## src/rtl/btn_event_queue.sv

```systemverilog
// btn_event_queue: queues debounced button pulses for the game FSM.
// Lowest-index pending button is granted into a small FIFO each cycle.
//
// Ports:
//   clk        rising-edge clock
//   reset      async active-low reset
//   btn_evt    [4:0] one-cycle pulses: left,right,rotate,down,drop
//   evt_ready  consumer takes head event this cycle
//   ovf_clr    clears sticky overflow
//   evt_valid  head entry present
//   evt_code   head code 1..5 (bit index + 1), 0 when empty
//   count      entries held, 0..DEPTH
//   overflow   sticky, a pulse was lost
//
// Build option: define BTN_QUEUE_COALESCE_EN to drop a push whose code
// matches the newest entry still queued.
module btn_event_queue #(
  parameter int DEPTH = 4,
  parameter int CNT_W = 3
) (
  input  logic             clk,
  input  logic             reset,
  input  logic [4:0]       btn_evt,
  input  logic             evt_ready,
  input  logic             ovf_clr,
  output logic             evt_valid,
  output logic [2:0]       evt_code,
  output logic [CNT_W-1:0] count,
  output logic             overflow
);

  localparam int AW = (DEPTH > 1) ? $clog2(DEPTH) : 1;

  logic [2:0]       mem [DEPTH];
  logic [AW-1:0]    rptr;
  logic [AW-1:0]    wptr;
  logic [4:0]       pending;
  logic [4:0]       pend_nx;
  logic [4:0]       grant;
  logic [2:0]       grant_code;
  logic [CNT_W-1:0] cnt_nx;
  logic             pop;
  logic             room;
  logic             push;
  logic             dup;
  logic             wr_en;
  logic             loss;
  logic             ovf_nx;

  assign evt_valid = (count != '0);
  assign evt_code  = evt_valid ? mem[rptr] : 3'd0;

  assign pop  = evt_valid && evt_ready;
  assign room = (count < CNT_W'(DEPTH)) || pop;
  assign push = (pending != 5'd0) && room;

  // isolate lowest set bit of pending
  assign grant = push ? (pending & (~pending + 5'd1)) : 5'd0;

  always_comb begin
    grant_code = 3'd0;
    unique case (1'b1)
      grant[0]: grant_code = 3'd1;
      grant[1]: grant_code = 3'd2;
      grant[2]: grant_code = 3'd3;
      grant[3]: grant_code = 3'd4;
      grant[4]: grant_code = 3'd5;
      default:  grant_code = 3'd0;
    endcase
  end

`ifdef BTN_QUEUE_COALESCE_EN
  // newest entry sits just behind wptr; with one entry it is also
  // the head, so a same-cycle pop removes it and the push must go in
  assign dup = push
            && (count != '0)
            && (mem[wptr - AW'(1)] == grant_code)
            && !(pop && (count == CNT_W'(1)));
`else
  assign dup = 1'b0;
`endif

  assign wr_en = push && !dup;

  always_comb begin
    cnt_nx = count;
    unique case ({wr_en, pop})
      2'b10:   cnt_nx = count + CNT_W'(1);
      2'b01:   cnt_nx = count - CNT_W'(1);
      default: cnt_nx = count;
    endcase
  end

  // a pulse on a still-pending, ungranted bit merges and is lost
  assign loss    = |(btn_evt & pending & ~grant);
  assign ovf_nx  = loss | (overflow & ~ovf_clr);
  assign pend_nx = (pending & ~grant) | btn_evt;

  always_ff @(posedge clk or negedge reset) begin
    if (!reset) begin
      pending  <= 5'd0;
      rptr     <= '0;
      wptr     <= '0;
      count    <= '0;
      overflow <= 1'b0;
    end else begin
      pending  <= pend_nx;
      count    <= cnt_nx;
      overflow <= ovf_nx;
      if (pop)   rptr <= rptr + AW'(1);
      if (wr_en) wptr <= wptr + AW'(1);
    end
  end

  always_ff @(posedge clk) begin
    if (wr_en) mem[wptr] <= grant_code;
  end

endmodule
```

## config.mk

```make
export PLATFORM = ihp-sg13g2
export DESIGN_NAME = btn_event_queue
export DESIGN_NICKNAME = d
export VERILOG_FILES = /design/src/rtl/btn_event_queue.sv
export SDC_FILE = /design/constraint.sdc
export NUM_CORES = 1
export LEC_CHECK = 0
export BUFFER_PORTS_ARGS = -buffer_cell sg13g2_buf_2
export CORE_UTILIZATION = 51
export DETAILED_ROUTE_END_ITERATION = 16
export PLACE_DENSITY_LB_ADDON = 0.08
export SYNTH_ARGS = -nofsm -noshare
export SYNTH_HDL_FRONTEND = slang
export SYNTH_SLANG_ARGS = --single-unit
```

## constraint.sdc

```tcl
create_clock -name clk -period 0.98 [get_ports clk]
set_input_delay 0.245 -clock clk [delete_from_list [all_inputs] [get_ports clk]]
set_output_delay 0.245 -clock clk [all_outputs]
set_load 0.02 [all_outputs]
```

==> impl_metrics.json, run 1 <==
{
  "drc": 0,
  "metal2Wirelength_um": 2187,
  "ant_nets": 0,
  "synth_ff_type": "dfrbpq_1",
  "cts.sinks": 25,
  "ir_drop_mv": 5.632,
  "wl_metal4_um": 43,
  "reg2reg_depth": 5,
  "grt_first_pass_wirelength_um": 6408,
  "drv_fanout": 0,
  "hold_viol": 0,
  "wl_metal3_um": 1699,
  "drt_iter0_markers": 47,
  "netlist_area_mm2": 0.002351,
  "ys_types": 30,
  "final_layout_size_suffix_gt1_share_pct": 28.88,
  "cts_buffer_depth": 2,
  "slew_headroom_pct": 92.30,
  "coreArea_mm2": 0.004318,
  "yosys.area.top_type_share_pct": 52.08,
  "wl_per_cell_um": 21.02,
  "clk_latency_ps": 210,
  "yosysSeqAreaShare_pct": 52.08,
  "violations": "setup timing",
  "num_vias": 1072,
  "rsz0062_at_grt": "yes",
  "finalNonFillerCells": 187,
  "cp.required_ps": 730,
  "fin_setup_tns_ps": -459.6,
  "critPathArrivalTime_ps": 870,
  "port_buffers": 16,
  "synth_area_leaders": "dfrbpq_1 (52%), mux2_1 (6.9%), mux4_1 (6.5%), a21oi_1 (3.1%), o21ai_1 (3.1%)",
  "num_tap_cells": 0,
  "p_per_area_mw_per_mm2": 950.0,
  "grt_pass1_vias": 1062,
  "dieHeight_um": 102.9,
  "setup_viol": 7,
  "place.gp.congestion": 0.4706,
  "grt_usage_pct": 5.526,
  "cts_root_buf": "buf_2",
  "p_leak_nw": 99.19,
  "fin_crit_ps": 1118,
  "status": "finished, violations left",
  "dp_cells": 171,
  "boundaryPins": 17,
  "place_hpwl_um": 2966,
  "worstSetupPathType": "register to primary output",
  "start_kind": "register",
  "cap_violations": 0,
  "final-max-slew-violation-count": 0,
  "final_area_mm2": 0.003079,
  "drtPass1Iterations": 4,
  "synth_seq_cells": 25,
  "syn2layout_area_growth_pct": 30.94,
  "die_w_um": 102.9,
  "hold_depth": 2,
  "worstPathMaxFanout": 4,
  "antenna_found_initial": 0,
  "worstMarginPinSlew_ps": 193.1,
  "dieArea_mm2": 0.01059,
  "synth_top_area_cell": "dfrbpq_1",
  "totalWireLength_um": 3930,
  "fin_crit_sh_pct": 114.1,
  "end_kind": "primary output",
  "nNetsFinal": 195,
  "grt_overflow": 0,
  "grt_max_degree": 9,
  "rows": 17,
  "start_util_pct": 54.45,
  "yosys_warnings": 1,
  "synthCells": 119,
  "timing.fmax_ghz": 0.8941,
  "placed_area_mm2": 0.002767,
  "dp_worst_setup_slack_ps": -55.03,
  "path_clk_slew_ps": 80,
  "avgSynthCellArea_um2": 19.76,
  "avgViaCountPerCell": 5.733,
  "htreeDepth": 2,
  "setup_ws_ps": -138.4,
  "p_total_mw": 2.925,
  "numCtsBuffers": 5,
  "num_antenna_cells": 0,
  "tritoncts": "done",
  "ctsHoldBuffers": 0,
  "min_path_type": "input pin to register",
  "skew_ps": 8.652
}
[metal layers]
metal | track usage (%) | part of all wire [%]
Metal5 | 0 | 0
Metal4 | 0 | 1.1
Metal3 | 8.663 | 43
Metal2 | 14.16 | 56
[logic make-up after synthesis]
group	after synthesis	synth area share [%]
AO/OA/AOI/OAI	23	10.03
buffers and inverters	13	4.398
multiplexers	16	15.97
AND/OR/NAND/NOR	37	14.74
other	1	0.3086
flip-flops	25	52.08
XOR/XNOR	4	2.469
[cell type report]
cell class              instances  area [um2]
fillers                       193        1239
flip-flops and latches         25        1230
multi-input cells              80        1058
repair buffers                 53       586.1
tie cells                      12       87.09
inverters                       9       56.25
clock buffers                   5       45.36
clock inverters                 3       16.33
[worst paths after layout]
| path | startpoint | to | slack (ps) |
|---|---|---|---|
| worst max-delay path | rptr[0] | evt_code[1] | -140 |
| worst min-delay path | btn_evt[4] | pending[4] | 200 |
| worst max register to register | pending[0] | mem[2][0] | -10 |
| worst min register to register | mem[1][1] | mem[1][1] | 330 |
| max in group asynchronous | reset | rptr[0] | 500 |
| min in group asynchronous | reset | pending[3] | 290 |
[registers in the layout (all words and copies together), names as in the netlist]
name,flops
count,3
mem,12
overflow,1
pending,5
rptr,2
wptr,2
[where the power goes]
part           total (mW)  internal [mW]  switching [mW]
clock network       0.328          0.112           0.216
registers            1.85           1.70           0.152
logic               0.750          0.479           0.271
total                2.93           2.29           0.638
[through the flow]
stage	hold WS (ps)	util, %
3_3_place_gp	301.8	64.08
5_1_grt	162.1	71.30
6_report	196.2	71.30
2_1_floorplan	288.3	-
3_5_place_dp	313.3	64.08
4_1_cts	189.7	67.44
[cells in the mapped netlist (2+ instances only)]
cell type and number:
a21o_1 4, xor2_1 2, dfrbpq_1 25, xnor2_1 2, nor2_1 5, nand4_1 2
nand3b_1 3, nand2_1 7, mux2_2 3, nor2b_1 5, buf_1 2, o21ai_1 8
nand3_1 4, inv_1 8, a21oi_1 8, mux4_1 4, mux2_1 9, nand2b_1 6
[placed cells by master, fill, tap and decap left out, drive strengths merged]
cell	netlist	final
xor2	2	2
nand3b	3	3
a21oi	9	9
a221oi	1	1
buf	4	58
nor2	5	5
or4	1	1
nand4	2	2
o21ai	8	8
mux4	4	4
a22oi	1	1
xnor2	2	2
mux2	12	12
dfrbpq	25	25
nor3	1	1
nor4	1	1
a21o	4	4
nor2b	5	5
nand2	7	7
inv	9	12
tiehi	1	12
and2	1	1
nand3	4	4
or2	1	1
nand2b	6	6
[worst max-delay path, cell delays in order (launching register included)]
cell,delay [ps]
dfrbpq_2,260
mux4_1,250
nor2b_1,70
buf_2,90
[timing repair]
action	CTS	global route
pin swaps	4	10
resized for setup	13	17
setup buffers	6	5
cloned	0	0
endpoints found under the setup margin	15	23
Note: power is estimated with default switching activity, not from simulation.
==> inputs of run 2 (changes only) <==
- REMOVE_ABC_BUFFERS: not set -> 1
==> run 2 against run 1 <==
Net effect: the flow still finishes with violations (setup timing); via count is 3.0% lower; power barely moved; clock power is 2% higher; critical path type unchanged.
==> impl_metrics.json, run 2 (synthesis results as in run 1) <==
{
  "ir_drop_mv": 5.675,
  "dp_worst_setup_slack_ps": -22.26,
  "cap_violations": 0,
  "placed_area_mm2": 0.002751,
  "final-max-slew-violation-count": 0,
  "final_cell_mix": "buf_2 (29), dfrbpq_1 (22), buf_1 (17), tiehi (12), inv_1 (11)",
  "dp_cells": 170,
  "rsz0062_at_grt": "yes",
  "worstMarginPinSlew_ps": 161.3,
  "die_w_um": 102.9,
  "final_common_cell": "buf_2",
  "numCtsBuffers": 5,
  "setup_ws_ps": -147.8,
  "htreeDepth": 2,
  "p_total_mw": 2.923,
  "grt_pass1_vias": 1039,
  "ant_nets": 0,
  "p_per_area_mw_per_mm2": 973.5,
  "hold_viol": 0,
  "p_leak_nw": 100.0,
  "fin_setup_tns_ps": -689.2,
  "start_util_pct": 54.45,
  "drt_iter0_markers": 24,
  "critPathArrivalTime_ps": 880,
  "grt_first_pass_wirelength_um": 6170,
  "clk_latency_ps": 210,
  "totalWireLength_um": 3931,
  "violations": "setup timing",
  "fin_crit_ps": 1128,
  "cts.sinks": 25,
  "port_buffers": 16,
  "rows": 17,
  "worstSetupPathType": "register to primary output",
  "cp.required_ps": 730,
  "fin_util_pct": 69.54,
  "start_kind": "register",
  "slew_headroom_pct": 93.57,
  "worstPathMaxFanout": 4,
  "end_kind": "primary output",
  "tritoncts": "done",
  "wl_per_cell_um": 21.48,
  "top_register": "mem",
  "coreArea_mm2": 0.004318,
  "dieHeight_um": 102.9,
  "finalNonFillerCells": 183,
  "grt_overflow": 0,
  "ctsHoldBuffers": 0,
  "cts_root_buf": "buf_2",
  "place.gp.congestion": 0.4706,
  "num_vias": 1040,
  "num_antenna_cells": 0,
  "drc": 0,
  "fillers": 213,
  "place_hpwl_um": 2934,
  "cts_buffer_depth": 2,
  "largest_register_ffs": 12,
  "grt_usage_pct": 5.447,
  "grt_max_degree": 8,
  "whs_ps": 189.0,
  "nNetsFinal": 191,
  "fin_crit_sh_pct": 115.1,
  "drv_fanout": 0,
  "timing.fmax_ghz": 0.8867,
  "final_area_mm2": 0.003003,
  "num_tap_cells": 0,
  "drtPass1Iterations": 5,
  "antenna_found_initial": 0,
  "biggestRegsByFlops": "mem x12, pending x5, count x3",
  "dieArea_mm2": 0.01059,
  "syn2layout_area_growth_pct": 27.70,
  "path_clk_slew_ps": 80,
  "final_layout_size_suffix_gt1_share_pct": 31.69,
  "boundaryPins": 17,
  "avgViaCountPerCell": 5.683,
  "min_path_type": "input pin to register",
  "skew_ps": 10.48,
  "setup_viol": 9,
  "status": "finished, violations left"
}
## run 2: worst paths after layout
path                             from          end  slack (ps)  depth (start not counted)
setup / recovery              rptr[0]  evt_code[2]        -150                          3
hold / removal             btn_evt[4]   pending[4]         190                          2
setup reg to reg           pending[1]    mem[2][2]         -50                          5
hold reg to reg             mem[3][0]    mem[3][0]         330                          1
max in group asynchronous       reset      rptr[1]         500                          2
min in group asynchronous       reset   pending[4]         260                          1
## run 2: critical path: stages, from the launching register on
cell	delay, ps
dfrbpq_2	260
mux4_1	240
nor2b_2	90
buf_8	80
## run 2: per-layer routing
layer / wire, um / global-route usage (%) / part of all wire, % / up-vias
Metal4: 113 / 0 / 2.9 / 0
Metal5: 0 / 0 / 0 / -
Metal3: 1672 / 8.049 / 43 / 24
Metal2: 2145 / 14.62 / 55 / 463
Metal1: - / - / - / 553
## run 2: repair_timing
item,CTS,global route
setup endpoints to repair,16,24
resized for setup,15,18
pin swaps,3,7
setup buffers,3,7
## run 2: power breakdown
part           internal [mW]  switching [mW]
combinational          0.482           0.262
sequential              1.69           0.152
clock                  0.112           0.221
total                   2.29           0.635
## run 2: cell type report
cell class                      instances  area [um2]  share of cell area (%)
Sequential cell                        25        1230                   40.97
Multi-Input combinational cell         80        1070                   35.65
Timing Repair Buffer                   49       502.6                   16.74
Tie cell                               12       87.09                   2.900
Inverter                                9       50.80                   1.692
Clock buffer                            5       45.36                   1.511
Clock inverter                          3       16.33                  0.5438
==> inputs of run 3 (changes only) <==
- RECOVER_POWER: not set -> 25
==> run 3 against run 2 <==
Net effect: the run still ends with setup timing unresolved; first-iteration DRC count is 46% higher; maximum frequency barely moved; clock-buffer cell count is the same; global-route usage stayed put; via count is 0.58% higher; design area hardly changed; core utilization about the same; wire length decreased by 0.33%; sequential share of layout area is essentially flat; worst setup slack worse by 1.1 ps; clock skew about the same.
==> impl_metrics.json, run 3 (synthesis results as in run 1) <==
{
  "status": "finished, violations left",
  "violations": "setup timing",
  "num_tap_cells": 0,
  "num_vias": 1046,
  "numCtsBuffers": 5,
  "drtPass1Iterations": 4,
  "grt_pass1_vias": 1039,
  "die_w_um": 102.9,
  "start_util_pct": 54.45,
  "end_kind": "primary output",
  "grtUsagemetal3_pct": 8.049,
  "boundaryPins": 17,
  "place_hpwl_um": 2934,
  "rows": 17,
  "grt_first_pass_wirelength_um": 6170,
  "port_buffers": 16,
  "hold_viol": 0,
  "metal2_usage_pct": 14.62,
  "nNetsFinal": 191,
  "multi_input_area_mm2": 0.001070,
  "setup_ws_ps": -149.0,
  "drv_fanout": 0,
  "num_antenna_cells": 0,
  "top_usage_layer": "Metal2",
  "timing.fmax_ghz": 0.8858,
  "grt_use_metal4_pct": 0,
  "top_register": "mem",
  "drt_iter0_markers": 35,
  "r2r_start": "pending[1]",
  "hold_start": "btn_evt[1]",
  "fillers": 214,
  "regArea_mm2": 0.001230,
  "critPathArrivalTime_ps": 880,
  "path_clk_slew_ps": 80,
  "htreeDepth": 2,
  "place.gp.congestion": 0.4706,
  "wl_per_cell_um": 21.41,
  "setup_viol": 9,
  "avgViaCountPerCell": 5.716,
  "cp.required_ps": 730,
  "final_cell_mix": "buf_2 (28), dfrbpq_1 (22), buf_1 (18), tiehi (12), inv_1 (11)",
  "biggestRegsByFlops": "mem x12, pending x5, count x3",
  "antenna_found_initial": 0,
  "ir_drop_mv": 5.668,
  "worstPathMaxFanout": 4,
  "hold_depth": 2,
  "cts_root_buf": "buf_2",
  "grt_overflow": 0,
  "dieArea_mm2": 0.01059,
  "p_leak_nw": 99.93,
  "worstSetupPathType": "register to primary output",
  "cts_buffer_depth": 2,
  "dp_worst_setup_slack_ps": -22.26,
  "fin_crit_ps": 1129,
  "fin_util_pct": 69.50,
  "p_per_area_mw_per_mm2": 973.8,
  "drc": 0,
  "cap_violations": 0,
  "slew_headroom_pct": 92.66,
  "start_kind": "register",
  "skew_ps": 10.45,
  "worstMarginPinSlew_ps": 184.0,
  "syn2layout_area_growth_pct": 27.62,
  "min_path_type": "input pin to register",
  "ctsHoldBuffers": 0,
  "ff2ff_setup_slack_ps": -50,
  "grt_max_degree": 8,
  "final-max-slew-violation-count": 0,
  "final_layout_size_suffix_gt1_share_pct": 31.15,
  "largest_register_ffs": 12,
  "r2r-end": "mem[2][2]",
  "reg2reg_depth": 5,
  "dieHeight_um": 102.9,
  "coreArea_mm2": 0.004318,
  "clk_latency_ps": 220,
  "hold_end": "pending[1]",
  "rsz0062_at_grt": "yes",
  "tritoncts": "done",
  "fin_crit_sh_pct": 115.2,
  "grt_usage_pct": 5.447,
  "ant_nets": 0,
  "final_common_cell": "buf_2",
  "cts.sinks": 25,
  "totalWireLength_um": 3918
}
==> run 3: changes by cell type in the layout (fill, tap and decap cells not counted) <==
cell   delta
buf_2     -1
buf_1     +1
==> run 3: layer usage <==
metal	vias to the layer above	routed length, um	share of wire [%]
Metal5	-	3	0.077
Metal4	2	102	2.6
Metal3	31	1660	42
Metal2	459	2152	55
Metal1	554	-	-
==> run 3: worst max-delay path, stage by stage (launching register included) <==
cell      delay, ps
dfrbpq_2        260
mux4_1          240
nor2b_2          90
buf_8            80
==> run 3: final cells by class <==
type / count / area share, %
flip-flops and latches: 25 / 40.99
clock buffers: 5 / 1.511
inverters: 9 / 1.693
repair buffers: 49 / 16.69
multi-input cells: 80 / 35.67
clock inverters: 3 / 0.5441
tie cells: 12 / 2.902
==> run 3: power by group <==
part / switching, mW / internal, mW
combinational: 0.261 / 0.481
sequential: 0.152 / 1.69
clock: 0.222 / 0.112
total: 0.635 / 2.29
==> run 3: how the worst max path moves through the flow <==
stage,startpoint,end,slack [ps],depth (start not counted)
after floorplan,count[2],mem[2][0],-10,4
after global placement,evt_ready,mem[2][2],-7,5
after detailed placement,evt_ready,rptr[1],-20,7
after CTS,rptr[0],evt_code[2],-170,3
after global routing,count[2],evt_code[0],-230,5
final,rptr[0],evt_code[2],-150,3
==> run 3: per-stage QoR <==
stage | instance area [um2] | std cells | power [mW] | TNS (ps) | hold WS, ps
2_1_floorplan | 2379 | 126 | 2.349 | -42.91 | 288.3
3_5_place_dp | 2751 | 170 | 2.589 | -36.20 | 315.2
5_1_grt | 3001 | 183 | 3.058 | -2001 | 157.3
4_1_cts | 2898 | 181 | 2.928 | -606.6 | 177.6
6_report | 3001 | 183 | 2.922 | -692.2 | 186.7
3_3_place_gp | 2751 | 170 | 2.573 | -13.99 | 300.9
==> run 3: timing repair <==
| action | 4_1_cts | 5_1_grt |
|---|---|---|
| setup endpoints to repair | 16 | 24 |
| pin swaps | 3 | 7 |
| setup buffers | 3 | 7 |
| gates resized for setup | 15 | 18 |
